### src/rtl/rel_stream_demux.sv
`default_nettype none
// ============================================================================
//  Module      : rel_stream_demux
//  Description : Steers a host read-response stream to N_REL relation output
//                streams. Beat counts and routing come from a request
//                metadata queue. tlast is regenerated per request
//                (LAST_MODE=0) or per relation pass (LAST_MODE=1).
//                Optional per-channel statistics under RDEMUX_STATS_EN.
//  Revision    : 1.0 - initial release
// ============================================================================
module rel_stream_demux #(
  parameter int N_REL     = 2,
  parameter int DATA_W    = 512,
  parameter int BEAT_W    = 16,
  parameter int REQ_DEPTH = 8,
  parameter int LAST_MODE = 0
) (
  input  logic                        clock,
  input  logic                        reset,
  input  logic                        req_valid,
  output logic                        req_ready,
  input  logic [$clog2(N_REL)-1:0]    req_rel,
  input  logic [BEAT_W-1:0]           req_beats,
  input  logic                        req_final,
  input  logic                        s_axis_tvalid,
  output logic                        s_axis_tready,
  input  logic [DATA_W-1:0]           s_axis_tdata,
  input  logic                        s_axis_tlast,
  output logic [N_REL-1:0]            m_axis_tvalid,
  input  logic [N_REL-1:0]            m_axis_tready,
  output logic [N_REL*DATA_W-1:0]     m_axis_tdata,
  output logic [N_REL-1:0]            m_axis_tlast,
  output logic                        done_valid,
  output logic [$clog2(N_REL)-1:0]    done_rel,
`ifdef RDEMUX_STATS_EN
  input  logic [$clog2(N_REL)-1:0]    stat_sel,
  output logic [31:0]                 stat_beats,
  output logic [31:0]                 stat_reqs,
`endif
  output logic                        err_len
);

  localparam int REL_W = $clog2(N_REL);
  localparam int AW    = $clog2(REQ_DEPTH);
  localparam logic [AW:0] DEPTH_CNT = (AW+1)'(REQ_DEPTH);

  typedef enum logic [0:0] {
    ST_IDLE   = 1'b0,
    ST_STREAM = 1'b1
  } state_t;

  // Request queue storage and pointers
  logic [REL_W-1:0]  fifo_rel_q   [REQ_DEPTH];
  logic [BEAT_W-1:0] fifo_beats_q [REQ_DEPTH];
  logic              fifo_final_q [REQ_DEPTH];
  logic [AW-1:0]     wr_ptr_q;
  logic [AW-1:0]     rd_ptr_q;
  logic [AW:0]       count_q;
  logic [AW:0]       count_d;
  logic              req_ready_q;
  logic              push_w;
  logic              pop_w;

  // Sequencer state
  state_t            state_q;
  logic [REL_W-1:0]  cur_rel_q;
  logic [BEAT_W-1:0] rem_q;
  logic              cur_final_q;
  logic              done_valid_q;
  logic [REL_W-1:0]  done_rel_q;
  logic              err_len_q;

  // Per-channel output registers
  logic [N_REL-1:0]        out_v_q;
  logic [N_REL-1:0]        out_last_q;
  logic [N_REL*DATA_W-1:0] out_data_q;

  logic accept_w;
  logic last_beat_w;
  logic beat_last_w;
  logic s_ready_w;

  assign push_w = req_valid && req_ready_q;
  assign pop_w  = (state_q == ST_IDLE) && (count_q != '0);

  // Host is only accepted while streaming and the target register can take a beat
  assign s_ready_w   = (state_q == ST_STREAM) &&
                       (!out_v_q[cur_rel_q] || m_axis_tready[cur_rel_q]);
  assign accept_w    = s_ready_w && s_axis_tvalid;
  assign last_beat_w = (rem_q == BEAT_W'(1));
  assign beat_last_w = (LAST_MODE == 0) ? last_beat_w : (last_beat_w && cur_final_q);

  assign req_ready     = req_ready_q;
  assign s_axis_tready = s_ready_w;
  assign m_axis_tvalid = out_v_q;
  assign m_axis_tdata  = out_data_q;
  assign m_axis_tlast  = out_last_q;
  assign done_valid    = done_valid_q;
  assign done_rel      = done_rel_q;
  assign err_len       = err_len_q;

  // Occupancy after this cycle's push/pop
  always_comb begin
    count_d = count_q + (AW+1)'(push_w) - (AW+1)'(pop_w);
  end

  // Queue payload storage; contents are don't-care until written
  always_ff @(posedge clock) begin
    if (push_w) begin
      fifo_rel_q[wr_ptr_q]   <= req_rel;
      fifo_beats_q[wr_ptr_q] <= req_beats;
      fifo_final_q[wr_ptr_q] <= req_final;
    end
  end

  // Queue pointers, occupancy and registered not-full flag
  always_ff @(posedge clock) begin
    if (reset) begin
      wr_ptr_q    <= '0;
      rd_ptr_q    <= '0;
      count_q     <= '0;
      req_ready_q <= 1'b0;
    end else begin
      if (push_w) wr_ptr_q <= wr_ptr_q + AW'(1);
      if (pop_w)  rd_ptr_q <= rd_ptr_q + AW'(1);
      count_q     <= count_d;
      req_ready_q <= (count_d != DEPTH_CNT);
    end
  end

  // Request sequencer: pop a request in IDLE, count its beats in STREAM
  always_ff @(posedge clock) begin
    if (reset) begin
      state_q      <= ST_IDLE;
      cur_rel_q    <= '0;
      rem_q        <= '0;
      cur_final_q  <= 1'b0;
      done_valid_q <= 1'b0;
      done_rel_q   <= '0;
      err_len_q    <= 1'b0;
    end else begin
      done_valid_q <= 1'b0;
      case (state_q)
        ST_IDLE: begin
          if (pop_w) begin
            cur_rel_q   <= fifo_rel_q[rd_ptr_q];
            rem_q       <= fifo_beats_q[rd_ptr_q];
            cur_final_q <= fifo_final_q[rd_ptr_q];
            if (fifo_beats_q[rd_ptr_q] == '0) begin
              // Empty request completes immediately without touching the host
              done_valid_q <= 1'b1;
              done_rel_q   <= fifo_rel_q[rd_ptr_q];
            end else begin
              state_q <= ST_STREAM;
            end
          end
        end
        ST_STREAM: begin
          if (accept_w) begin
            rem_q <= rem_q - BEAT_W'(1);
            if (s_axis_tlast != last_beat_w) err_len_q <= 1'b1;
            if (last_beat_w) begin
              done_valid_q <= 1'b1;
              done_rel_q   <= cur_rel_q;
              state_q      <= ST_IDLE;
            end
          end
        end
        default: state_q <= ST_IDLE;
      endcase
    end
  end

  // Output valid/last per channel; unselected channels drain on their own ready
  always_ff @(posedge clock) begin
    if (reset) begin
      out_v_q    <= '0;
      out_last_q <= '0;
    end else begin
      for (int i = 0; i < N_REL; i++) begin
        if (accept_w && (cur_rel_q == REL_W'(i))) begin
          out_v_q[i]    <= 1'b1;
          out_last_q[i] <= beat_last_w;
        end else if (m_axis_tready[i]) begin
          out_v_q[i] <= 1'b0;
        end
      end
    end
  end

  // Output data per channel; only loaded on an accepted beat, so it holds while stalled
  always_ff @(posedge clock) begin
    for (int i = 0; i < N_REL; i++) begin
      if (accept_w && (cur_rel_q == REL_W'(i))) begin
        out_data_q[i*DATA_W +: DATA_W] <= s_axis_tdata;
      end
    end
  end

`ifdef RDEMUX_STATS_EN
  logic [31:0] cnt_beats_q [N_REL];
  logic [31:0] cnt_reqs_q  [N_REL];
  logic [31:0] stat_beats_q;
  logic [31:0] stat_reqs_q;

  assign stat_beats = stat_beats_q;
  assign stat_reqs  = stat_reqs_q;

  // Per-channel handoff and completion counters, wrapping at 2^32
  always_ff @(posedge clock) begin
    if (reset) begin
      for (int i = 0; i < N_REL; i++) begin
        cnt_beats_q[i] <= '0;
        cnt_reqs_q[i]  <= '0;
      end
    end else begin
      for (int i = 0; i < N_REL; i++) begin
        if (out_v_q[i] && m_axis_tready[i]) cnt_beats_q[i] <= cnt_beats_q[i] + 32'd1;
        if (done_valid_q && (done_rel_q == REL_W'(i))) cnt_reqs_q[i] <= cnt_reqs_q[i] + 32'd1;
      end
    end
  end

  // Registered readback of the selected channel's counters
  always_ff @(posedge clock) begin
    if (reset) begin
      stat_beats_q <= '0;
      stat_reqs_q  <= '0;
    end else if (32'(stat_sel) < N_REL) begin
      stat_beats_q <= cnt_beats_q[stat_sel];
      stat_reqs_q  <= cnt_reqs_q[stat_sel];
    end else begin
      stat_beats_q <= '0;
      stat_reqs_q  <= '0;
    end
  end
`endif

endmodule

`default_nettype wire

### config.mk
export PLATFORM = ihp-sg13g2
export DESIGN_NAME = rel_stream_demux
export DESIGN_NICKNAME = d
export VERILOG_FILES = /design/src/rtl/rel_stream_demux.sv
export SDC_FILE = /design/constraint.sdc
export NUM_CORES = 1
export LEC_CHECK = 0
export BUFFER_PORTS_ARGS = -buffer_cell sg13g2_buf_2
export CAP_MARGIN = 20
export CORE_AREA = 30 30 508 511
export CTS_BUF_LIST = sg13g2_buf_2 sg13g2_buf_4 sg13g2_buf_8
export DETAILED_ROUTE_END_ITERATION = 8
export DIE_AREA = 0 0 538 541
export GPL_ROUTABILITY_DRIVEN = 0
export HOLD_SLACK_MARGIN = 0.02
export PLACE_DENSITY = 0.7
export SLEW_MARGIN = 10
export SYNTH_ARGS = -nofsm -noshare
export SYNTH_HDL_FRONTEND = slang
export SYNTH_SLANG_ARGS = --single-unit
### constraint.sdc
create_clock -name clock -period 4.72 [get_ports clock]
set_clock_uncertainty 0.2 [all_clocks]
set_input_delay 1.18 -clock clock [delete_from_list [all_inputs] [get_ports clock]]
set_output_delay 1.18 -clock clock [all_outputs]
set_load 0.03 [all_outputs]
== After elaboration in Yosys (flattened, before gate mapping) ==
Memory sizes are Yosys's and may differ from the RTL's. A register that Yosys moved wholly into a read port is not among the register bits.
Cells that the tools add are included.
Storage, ports and cells
  register bits: 1060
  RAM bits: 136
  input port bits: 537
  memories kept: 2
Memories
  fifo_beats_q: words 8, bits a word 16, rd ports 1, clocked after memory_dff 1, wr ports 1, RTL line 54  | logic [BEAT_W-1:0] fifo_beats_q [REQ_DEPTH];
  fifo_rel_q: words 8, bits a word 1, rd ports 1, clocked after memory_dff 1, wr ports 1, RTL line 53  | logic [REL_W-1:0] fifo_rel_q [REQ_DEPTH];
Operators by class
  equal/unequal tests: 7
  $lt $le $gt $ge: 1
  bitwise logic cells: 2
  multiplexer cells: 32
  reduce and logical (&&, ||, !) cells: 16
  $add $sub $neg: 5
Operator list (number)
  $mux 16: 2
  $pmux 16 s2: 1
  $mux 1: 22
  $eq 16x1->1 const B: 1
  $logic_not 16->1: 1
  $sub 16x1->16 const B: 1
  $mux 3: 4
  $add 3x1->3 const B: 2
  $logic_and 1x1->1: 6
  $ne 2x1->1 const B: 3
  $pmux 1 s2: 3
  $add 4x1->4: 1
  $ne 4x4->1 const B: 1
  $reduce_and 2->1: 2
  $reduce_and 4->1: 1
  $reduce_bool 2->1: 2
  $reduce_bool 4->1: 1
  $sub 4x1->4: 1
  $reduce_and 3->1: 1
  $lt 1x2->1 const B: 1
  $ne 2x2->1 const B: 1
  $not 1->1: 2
  $logic_not 1->1: 1
  $logic_or 1x1->1: 1
  $ne 1x1->1: 1

== Logic depth before layout (Yosys ltp) ==
Gate-level depths: netlist (run 1).
  depth after elaboration: 8
  depth in mapped cells: 11
  depth with buffers taken out: 7

== Worst setup path before layout (run 1) ==
OpenSTA, ideal clock, no wires.
  path kind: input-to-output
  start: input port m_axis_tready[1]
  end: output port s_axis_tready
  data arrival time: 1.548 ns
  stages: 3
  setup slack: 1.792 ns
  cell sequence: nand2b_1 mux2_1 and2_1
Between the ends
  longest elaborated chain between the ends: 4
RTL lines
  from (decl): RTL line 30  | input logic [N_REL-1:0] m_axis_tready,
  $mux 1 (implied by the code) (2 in series): RTL line 88  | (!out_v_q[cur_rel_q] || m_axis_tready[cur_rel_q]);
  $logic_or 1x1->1: RTL line 88
  $logic_and 1x1->1: RTL line 87  | assign s_ready_w = (state_q == ST_STREAM) &&
  to (decl): RTL line 26  | output logic s_axis_tready,
Every way passes these cells. The select of a mux whose other input is x is not followed.

== Worst setup path in the final report (run 1) ==
Same ends and word-level chain as after synthesis.

==> flow_metrics.py, run 1 <==
metrics = {
    "drt": {
        "drt_first_pass_iters": 5,
        "drc": 0,
        "wl_metal3_um": 155000,
        "wl_metal4_um": 6500,
        "drt_iter0_markers": 1875,
        "metal2_length_um": 132000,
        "num_vias": 32312,
        "routed_wl_um": 295000,
        "wl_per_cell_um": 50.0,
        "vias_per_cell": 5.48,
        "ant_nets": 0,
    },
    "job": {
        "maxCapViolCount": 0,
    },
    "synth": {
        "muxShareOfSynthArea_pct": 26.2,
        "ys_types": 35,
        "synth-simple-area-share_pct": 1.31,
        "yosys.area.top_type": "dfrbpq_1",
        "synth_top_cell_area_share_pct": 68.7,
        "synth_compound_area_share_pct": 1.17,
        "synth_area_um2": 85500,
        "yosysWarningCount": 1,
        "synth_xor_area_share_pct": 0.204,
        "syn_area_per_cell_um2": 29.7,
        "syn_inst": 2880,
        "synthFlopType": "dfrbpq_1",
        "synth_comb_area_leader": "multiplexers",
        "yosysSeqAreaShare_pct": 68.7,
        "ys_top_cells_by_area": "dfrbpq_1 (69%), mux2_1 (26%), buf_1 (1.0%)",
        "ys_ff_latch": 1199,
    },
    "grt": {
        "antenna_found_initial": 107,
        "grt_pass1_vias": 33951,
        "grt_max_degree": 17,
        "grt_pass1_wl_um": 375000,
        "overflow": 0,
        "grtUsageTotal_pct": 12.5,
    },
    "sta": {
        "fin_ws_ps": 1620,
        "rsz0062_at_grt": "false",
        "fin_crit_sh_pct": 65.7,
        "final_hold_viol_count": 0,
        "maxSlewHeadroom_pct": 65.6,
        "period_minus_slack_ps": 3100,
        "fmax_mhz": 323,
        "holdWs_ps": 93.6,
        "tightest_slew_ps": 863,
        "setup_viol": 0,
        "maxSlewViolCount": 0,
        "tns_ps": 0,
        "drv_fanout": 1,
    },
    "setup_path": {
        "end_kind": "output port",
        "worstPathRequired_ps": 3340,
        "cp_max_fo": 3,
        "worst_ep_arrival_time_ps": 1720,
        "cp-start-kind": "input port",
        "critPathKind": "in -> out",
    },
    "pwr": {
        "sequentialPowerShare_pct": 53.5,
        "clkPwrFrac_pct": 15.4,
        "p_leak_nw": 8030,
        "powerDensity_nw_per_um2": 341,
        "swShare_pct": 29.7,
        "p_int_w": 0.0272,
        "p_sw_w": 0.0115,
        "total_power_w": 0.0387,
        "peakVddDrop_uv": 6270,
        "p_comb_share_pct": 31.1,
    },
    "cells_and_area": {
        "final_cells": 5900,
        "drive_gt1_share_pct": 30.7,
        "fillers": 12422,
        "final_common_cell": "buf_2",
        "nets": 6408,
        "layout_common_cells": "buf_2 (1578), mux2_1 (1210), dfrbpq_1 (1199), tiehi (1199), buf_8 (210)",
        "syn2layout_area_growth_pct": 32.5,
    },
    "floorplan": {
        "die-width_um": 538,
        "io_pins": 1570,
        "n_tap_cell": 0,
        "fp.dieArea_um2": 291000,
        "fp-row-count": 127,
        "start_util_pct": 37.3,
        "core_area_um2": 229000,
        "die_h_um": 541,
    },
    "clock_tree": {
        "numCtsBuffers": 201,
        "cts_max_level": 5,
        "holdBufCountCts": 0,
        "clkTransAtPathRegs_ps": 30,
        "cts_tree": "built",
        "cts-resized-gates": 0,
        "clock_latency_ps": 490,
        "clockBufferDepth": 4,
        "cts_root_buffer": "buf_8",
        "clkSinkCount": 1199,
        "post-cts-setup-buffer-count": 0,
    },
    "min_path": {
        "min_path_type": "reg -> reg",
    },
    "outcome": {
        "violations": "fanout limit",
        "status": "finished, violations left",
    },
    "placement": {
        "port_buffers": 1568,
        "hpwl_um": 257000,
        "dp.cells": 5668,
        "pre_cts_slack_ps": 1150,
    },
}
cell type report:
cell class                 count  area [um^2]  share of cell area [%]
antenna                       15         81.6                  0.0721
clock buffer                 209         4930                    4.35
clock inverter                 8         59.9                  0.0529
inverter                      20          114                   0.101
multi-input combinational   1457        24700                    21.8
sequential                  1199        58700                    51.9
tie                         1199         8700                    7.69
timing repair buffer        1793        15900                    14.1
logic make-up after synthesis:
family,Yosys count
multiplexers,1221
flip-flops,1199
buffers and inverters,223
AND/OR/NAND/NOR,124
AO/OA/AOI/OAI,100
XOR/XNOR,12
other,1
registers in the layout (all words and copies together), names as in the netlist, named ones only:
name / flops
req_ready: 1
state_q: 1
wr_ptr_q: 3
m_axis_tvalid: 2
m_axis_tlast: 2
fifo_beats_q: 128
m_axis_tdata: 1024
done_valid: 1
done_rel: 1
fifo_rel_q: 8
cur_rel_q: 1
rem_q: 16
count_q: 4
err_len: 1
rd_ptr_q: 3
routing by layer:
layer   global-route usage (%)  part of all wire, %  vias up
Metal1                       -                    -    16066
Metal2                    25.6                   45    15302
Metal3                    24.0                   52      736
Metal4                   0.535                  2.2      208
Metal5                       0                 0.62        -
synth_stat cells (all sizes together) (11+ instances only):
master	n
inv	20
mux4	11
nor2	34
dfrbpq	1199
nor3	15
nand3	12
o21ai	33
mux2	1210
a22oi	34
nand2	22
a21oi	26
buf	203
nor4	11
final timing paths:
path | slack [ps] | cells after the start | start | end
setup / recovery | 1620 | 5 | m_axis_tready[1] | s_axis_tready
hold / removal | 90 | 2 | rem_q[11]$_SDFFE_PP0P_ | rem_q[11]$_SDFFE_PP0P_
setup reg to reg | 2080 | 9 | register | done_valid$_SDFF_PP0_
hold reg to reg | 90 | 2 | rem_q[11]$_SDFFE_PP0P_ | rem_q[11]$_SDFFE_PP0P_
per-stage QoR:
stage          util (%)  instance area [um^2]
2_1_floorplan         -                 94200
3_3_place_gp       47.2                108000
6_report           49.4                113000
4_1_cts            49.3                113000
5_1_grt            49.4                113000
3_5_place_dp       47.2                108000
power by group through the flow:
stage	clock, W	combinational [W]	sequential [W]
after global routing	0.00632	0.0125	0.0209
after floorplan	0	0.00360	0.0238
after detailed placement	0	0.0119	0.0208
after global placement	0	0.0119	0.0206
after CTS	0.00595	0.0120	0.0207
final	0.00596	0.0120	0.0207
critical path, stage by stage:
cell	delay, ps
buf_2	60
nand2b_1	130
mux2_1	150
and2_1	80
buf_2	120
(Power assumes the default switching activity.)
==> run 2, diff against run 1 <==
--- a/config.mk
+++ b/config.mk
@@ -7,10 +7,10 @@
 export LEC_CHECK = 0
 export BUFFER_PORTS_ARGS = -buffer_cell sg13g2_buf_2
 export CAP_MARGIN = 20
-export CORE_AREA = 30 30 508 511
+export CORE_AREA = 30 30 511 514
 export CTS_BUF_LIST = sg13g2_buf_2 sg13g2_buf_4 sg13g2_buf_8
 export DETAILED_ROUTE_END_ITERATION = 8
-export DIE_AREA = 0 0 538 541
+export DIE_AREA = 0 0 541 544
 export GPL_ROUTABILITY_DRIVEN = 0
 export HOLD_SLACK_MARGIN = 0.02
 export PLACE_DENSITY = 0.7
==> constraint.sdc (replaced) <==
create_clock -name clock -period 2.9 [get_ports clock]
set_clock_uncertainty 0.2 [all_clocks]
set_input_delay 0.725 -clock clock [delete_from_list [all_inputs] [get_ports clock]]
set_output_delay 0.725 -clock clock [all_outputs]
set_load 0.03 [all_outputs]
==> flow_metrics.py, run 2 (same netlist as run 1, synthesis figures left out) <==
metrics = {
    "outcome": {
        "status": "finished, violations left",
        "violations": "fanout limit",
    },
    "setup_path": {
        "cp_cell_sequence": "buf_4 > buf_2 > mux4_1 > inv_1 > o21ai_1 > nor4_1 > nand4_1 > o21ai_1 > and2_1",
        "cp-endpoint": "done_valid$_SDFF_PP0_",
        "cp_max_fo": 8,
        "rr_worst_depth": 9,
        "end_kind": "register",
        "critPathMostFrequentCell": "o21ai_1",
        "worstPathRequired_ps": 3070,
        "slowest_delay_ps": 330,
        "critPathKind": "reg -> reg",
        "r2r_slack_ps": 580,
        "r2r-end": "done_valid$_SDFF_PP0_",
        "slowest_stage": "nand4_1",
        "worst_ep_arrival_time_ps": 2490,
        "cp-start-kind": "register",
    },
    "sta": {
        "fmax_mhz": 431,
        "fin_ws_ps": 579,
        "fin_crit_sh_pct": 80.1,
        "period_minus_slack_ps": 2320,
        "tightest_slew_ps": 721,
        "rsz0062_at_grt": "false",
        "drv_fanout": 1,
        "holdWs_ps": 103,
        "setup_viol": 0,
        "tns_ps": 0,
        "maxSlewViolCount": 0,
        "final_hold_viol_count": 0,
        "maxSlewHeadroom_pct": 71.3,
    },
    "grt": {
        "antenna_found_initial": 113,
        "grt_pass1_vias": 34039,
        "overflow": 0,
        "grtUsageTotal_pct": 12.5,
        "grt_max_degree": 17,
        "grt_pass1_wl_um": 377000,
    },
    "floorplan": {
        "fp.dieArea_um2": 294000,
        "die_h_um": 544,
        "io_pins": 1570,
        "fp-row-count": 127,
        "n_tap_cell": 0,
        "die-width_um": 541,
        "core_area_um2": 231000,
        "start_util_pct": 37.1,
    },
    "cells_and_area": {
        "largest_register_ffs": 1024,
        "final_common_cell": "buf_2",
        "design_area_um2": 114000,
        "fillers": 12501,
        "layout_common_cells": "buf_2 (1588), mux2_1 (1210), dfrbpq_1 (1199), tiehi (1199), buf_1 (224)",
        "nets": 6447,
        "postLayoutCoreUtil_pct": 49.3,
        "drive_gt1_share_pct": 30.9,
        "syn2layout_area_growth_pct": 33.0,
    },
    "clock_tree": {
        "cts_tree": "built",
        "clockBufferDepth": 4,
        "clkTransAtPathRegs_ps": 30,
        "cts-resized-gates": 0,
        "numCtsBuffers": 200,
        "cts_root_buffer": "buf_8",
        "clock_latency_ps": 490,
        "cts_max_level": 5,
        "holdBufCountCts": 0,
        "clkSinkCount": 1199,
        "post-cts-setup-buffer-count": 0,
    },
    "drt": {
        "drt_first_pass_iters": 5,
        "num_vias": 32245,
        "drc": 0,
        "routed_wl_um": 295000,
        "drt_iter0_markers": 2157,
        "wl_per_cell_um": 49.7,
        "vias_per_cell": 5.43,
        "ant_nets": 0,
    },
    "placement": {
        "pre_cts_slack_ps": 416,
        "port_buffers": 1568,
        "hpwl_um": 259000,
        "placed_area_um2": 109000,
    },
    "pwr": {
        "peakVddDrop_uv": 11000,
        "powerDensity_nw_per_um2": 555,
        "p_leak_nw": 8100,
    },
    "min_path": {
        "min_path_type": "reg -> reg",
    },
    "job": {
        "maxCapViolCount": 0,
    },
}
## run 2: cell count changes in the layout (fill, tap and decap cells not counted)
cell	before	now
antennanp	15	13
buf_1	209	224
buf_16	0	1
buf_2	1578	1588
buf_4	5	12
buf_8	210	219
inv_2	6	1
inv_4	2	1
## run 2: cell type report
| type | count | area (um^2) | area share [%] |
|---|---|---|---|
| Inverter | 20 | 114 | 0.101 |
| Clock buffer | 211 | 4980 | 4.38 |
| Tie cell | 1199 | 8700 | 7.65 |
| Multi-Input combinational cell | 1457 | 24700 | 21.7 |
| Timing Repair Buffer | 1833 | 16400 | 14.5 |
| Antenna cell | 13 | 70.8 | 0.0622 |
| Sequential cell | 1199 | 58700 | 51.6 |
| Clock inverter | 2 | 12.7 | 0.0112 |
## run 2: critical path, delay by kind of cell, from the launching register on
kind	cells	cell delay [ps]
AO/OA/AOI/OAI	2	370
buffers and inverters	3	430
flip-flops	1	250
AND/OR/NAND/NOR	3	670
multiplexers	1	280
## run 2: where the power goes
group          switching (W)  total [W]  internal (W)
sequential           0.00240     0.0337        0.0313
clock                0.00434    0.00971       0.00537
combinational         0.0120     0.0197       0.00766
## run 2: routing by layer
layer   wire [um]  share of wire, %  GRT usage [%]
Metal5       1610              0.55         0.0455
Metal3     156000                53           24.1
Metal2     131000                44           25.4
Metal4       6170               2.1          0.273
## run 2: how the worst min path moves through the flow
stage | startpoint | to | cells after the start
final | rem_q[15]$_SDFFE_PP0P_ | rem_q[15]$_SDFFE_PP0P_ | 2
after CTS | rem_q[15]$_SDFFE_PP0P_ | rem_q[15]$_SDFFE_PP0P_ | 2
after detailed placement | rem_q[15]$_SDFFE_PP0P_ | rem_q[15]$_SDFFE_PP0P_ | 2
after floorplan | rem_q[11]$_SDFFE_PP0P_ | rem_q[11]$_SDFFE_PP0P_ | 2
after global routing | s_axis_tdata[231] | m_axis_tdata[743]$_DFFE_PP_ | 2
after global placement | rem_q[11]$_SDFFE_PP0P_ | rem_q[11]$_SDFFE_PP0P_ | 2
## run 2: through the flow
| step | cells | total power (W) |
|---|---|---|
| final | 5934 | 0.0631 |
| after floorplan | 4078 | 0.0446 |
| after global placement | 5706 | 0.0532 |
| after detailed placement | 5708 | 0.0534 |
| after CTS | 5921 | 0.0630 |
| after global routing | 5933 | 0.0650 |
==> run 3, diff against run 2 <==
--- a/config.mk
+++ b/config.mk
@@ -7,13 +7,13 @@
 export LEC_CHECK = 0
 export BUFFER_PORTS_ARGS = -buffer_cell sg13g2_buf_2
 export CAP_MARGIN = 20
-export CORE_AREA = 30 30 511 514
+export CORE_AREA = 30 30 506 509
 export CTS_BUF_LIST = sg13g2_buf_2 sg13g2_buf_4 sg13g2_buf_8
 export DETAILED_ROUTE_END_ITERATION = 8
-export DIE_AREA = 0 0 541 544
+export DIE_AREA = 0 0 536 539
 export GPL_ROUTABILITY_DRIVEN = 0
 export HOLD_SLACK_MARGIN = 0.02
-export PLACE_DENSITY = 0.7
+export PLACE_DENSITY = 0.73
 export SLEW_MARGIN = 10
 export SYNTH_ARGS = -nofsm -noshare
 export SYNTH_HDL_FRONTEND = slang
==> constraint.sdc (replaced) <==
create_clock -name clock -period 1.87 [get_ports clock]
set_clock_uncertainty 0.2 [all_clocks]
set_input_delay 0.4675 -clock clock [delete_from_list [all_inputs] [get_ports clock]]
set_output_delay 0.4675 -clock clock [all_outputs]
set_load 0.03 [all_outputs]
==> flow_metrics.py, run 3 (same netlist as run 1, synthesis figures left out) <==
metrics = {
    "outcome": {
        "status": "finished, violations left",
        "violations": "fanout limit, setup timing",
    },
    "clock_tree": {
        "numCtsBuffers": 200,
        "clock_latency_ps": 490,
        "clkSinkCount": 1199,
        "clkTransAtPathRegs_ps": 40,
        "cts_tree": "built",
        "clockBufferDepth": 4,
        "cts_root_buffer": "buf_8",
        "cts_max_level": 5,
    },
    "grt": {
        "grt_max_degree": 17,
        "grt_pass1_vias": 37728,
        "overflow": 0,
        "grtUsageTotal_pct": 13.6,
        "grt_pass1_wl_um": 408000,
        "antenna_found_initial": 113,
    },
    "sta": {
        "period_minus_slack_ps": 1920,
        "final_hold_viol_count": 0,
        "tightest_slew_ps": 353,
        "holdWs_ps": 106,
        "fin_crit_sh_pct": 102,
        "maxSlewViolCount": 0,
        "fmax_mhz": 522,
        "maxSlewHeadroom_pct": 85.9,
        "rsz0062_at_grt": "true",
        "fin_ws_ps": -46.3,
        "drv_fanout": 1,
        "setup_viol": 3,
    },
    "drt": {
        "ant_nets": 0,
        "wl_per_cell_um": 48.6,
        "num_vias": 36402,
        "vias_per_cell": 5.58,
        "drc": 0,
        "routed_wl_um": 317000,
        "drt_first_pass_iters": 5,
        "drt_iter0_markers": 2432,
    },
    "cells_and_area": {
        "final_common_cell": "buf_2",
        "drive_gt1_share_pct": 30.5,
        "layout_common_cells": "buf_2 (1647), mux2_1 (1210), tiehi (1199), dfrbpq_1 (1195), dlygate4sd3_1 (533)",
        "nets": 7033,
        "syn2layout_area_growth_pct": 45.3,
        "largest_register_ffs": 1024,
    },
    "setup_path": {
        "cp.buffers_inverters": 6,
        "cp_max_fo": 8,
        "worstPathRequired_ps": 2040,
        "slowest_stage": "dfrbpq_2",
        "cp_top_family": "buffers and inverters",
        "cp_cell_sequence": "buf_16 > buf_8 > mux4_1 > inv_1 > o21ai_1 > buf_8 > nor4_2 > nand4_1 > buf_2 > buf_8 > or3_1 > nand3_1",
        "r2r_slack_ps": -50,
        "critPathMostFrequentCell": "buf_8",
        "worst_ep_arrival_time_ps": 2090,
        "slowest_delay_ps": 240,
        "end_kind": "register",
        "cp-start-kind": "register",
        "cp.depth": 12,
        "rr_worst_depth": 12,
        "r2r-end": "done_rel$_SDFFE_PP0P_",
        "critPathKind": "reg -> reg",
        "cp-endpoint": "done_rel$_SDFFE_PP0P_",
    },
    "pwr": {
        "p_leak_nw": 7480,
        "swShare_pct": 30.2,
        "peakVddDrop_uv": 9700,
        "sequentialPowerShare_pct": 52.5,
        "powerDensity_nw_per_um2": 806,
        "clkPwrFrac_pct": 15.2,
        "p_int_w": 0.0699,
        "p_comb_share_pct": 32.3,
        "p_sw_w": 0.0302,
        "total_power_w": 0.100,
    },
    "placement": {
        "pre_cts_slack_ps": -143,
        "hpwl_um": 264000,
        "port_buffers": 1568,
    },
    "min_path": {
        "min_path_type": "reg -> reg",
        "hold_path_startpoint": "rem_q[11]$_SDFFE_PP0P_",
    },
    "floorplan": {
        "io_pins": 1570,
        "die-width_um": 536,
        "start_util_pct": 37.7,
        "core_area_um2": 227000,
        "n_tap_cell": 0,
        "fp.dieArea_um2": 289000,
        "die_h_um": 539,
        "fp-row-count": 126,
    },
    "job": {
        "maxCapViolCount": 0,
    },
}
-- run 3: worst register-to-register path: stages (launching register included) --
cell,delay [ps]
dfrbpq_2,240
buf_16,110
buf_8,80
mux4_1,210
inv_1,40
o21ai_1,90
buf_8,100
nor4_2,140
nand4_1,210
buf_2,150
buf_8,80
or3_1,120
nand3_1,40
-- run 3: area by class of cell --
class	instances	area [um^2]
Fill cell	11230	102000
Tie cell	1199	8700
Timing Repair Buffer	2419	26900
Multi-Input combinational cell	1457	24700
Clock buffer	211	4980
Inverter	20	114
Clock inverter	2	12.7
Sequential cell	1199	58700
Antenna cell	15	81.6
-- run 3: worst min path at each step --
stage | cells past startpoint | end | slack [ps]
final | 2 | rem_q[11]$_SDFFE_PP0P_ | 110
after CTS | 5 | wr_ptr_q[1]$_SDFFE_PP0P_ | 70
after detailed placement | 2 | m_axis_tlast[1]$_SDFFE_PP0P_ | 90
after global routing | 5 | wr_ptr_q[1]$_SDFFE_PP0P_ | 70
after floorplan | 2 | rem_q[11]$_SDFFE_PP0P_ | 70
after global placement | 2 | rem_q[11]$_SDFFE_PP0P_ | 90
-- run 3: power groups by stage --
stage | Sequential, W | Clock [W] | Combinational [W]
2_1_floorplan | 0.0601 | 0 | 0.00909
3_3_place_gp | 0.0522 | 0 | 0.0307
3_5_place_dp | 0.0526 | 0 | 0.0309
4_1_cts | 0.0523 | 0.0150 | 0.0319
5_1_grt | 0.0532 | 0.0161 | 0.0337
6_report | 0.0526 | 0.0152 | 0.0324
-- run 3: routing by layer --
metal   up-vias  track usage (%)  wire length, um
Metal5        -           0.0953             2260
Metal3     1299             25.0           160000
Metal1    17318                -                -
Metal4      222            0.778            11200
Metal2    17563             28.8           144000
-- run 3: stage by stage --
step	cells	area [um^2]	TNS (ps)	util [%]
2_1_floorplan	4078	94200	0	-
6_report	6522	124000	-55.3	54.8
3_3_place_gp	5752	110000	-749	48.6
5_1_grt	6517	124000	-432	54.8
3_5_place_dp	5753	110000	-2650	48.6
4_1_cts	6503	124000	-121	54.7
-- run 3: repair_timing --
item | in CTS | in global routing
hold buffers | 533 | 0
endpoints found under the hold margin | 1170 | 0
endpoints found under the setup margin | 4 | 12
setup buffers | 5 | 4
pin swaps | 7 | 7
resized for setup | 10 | 8
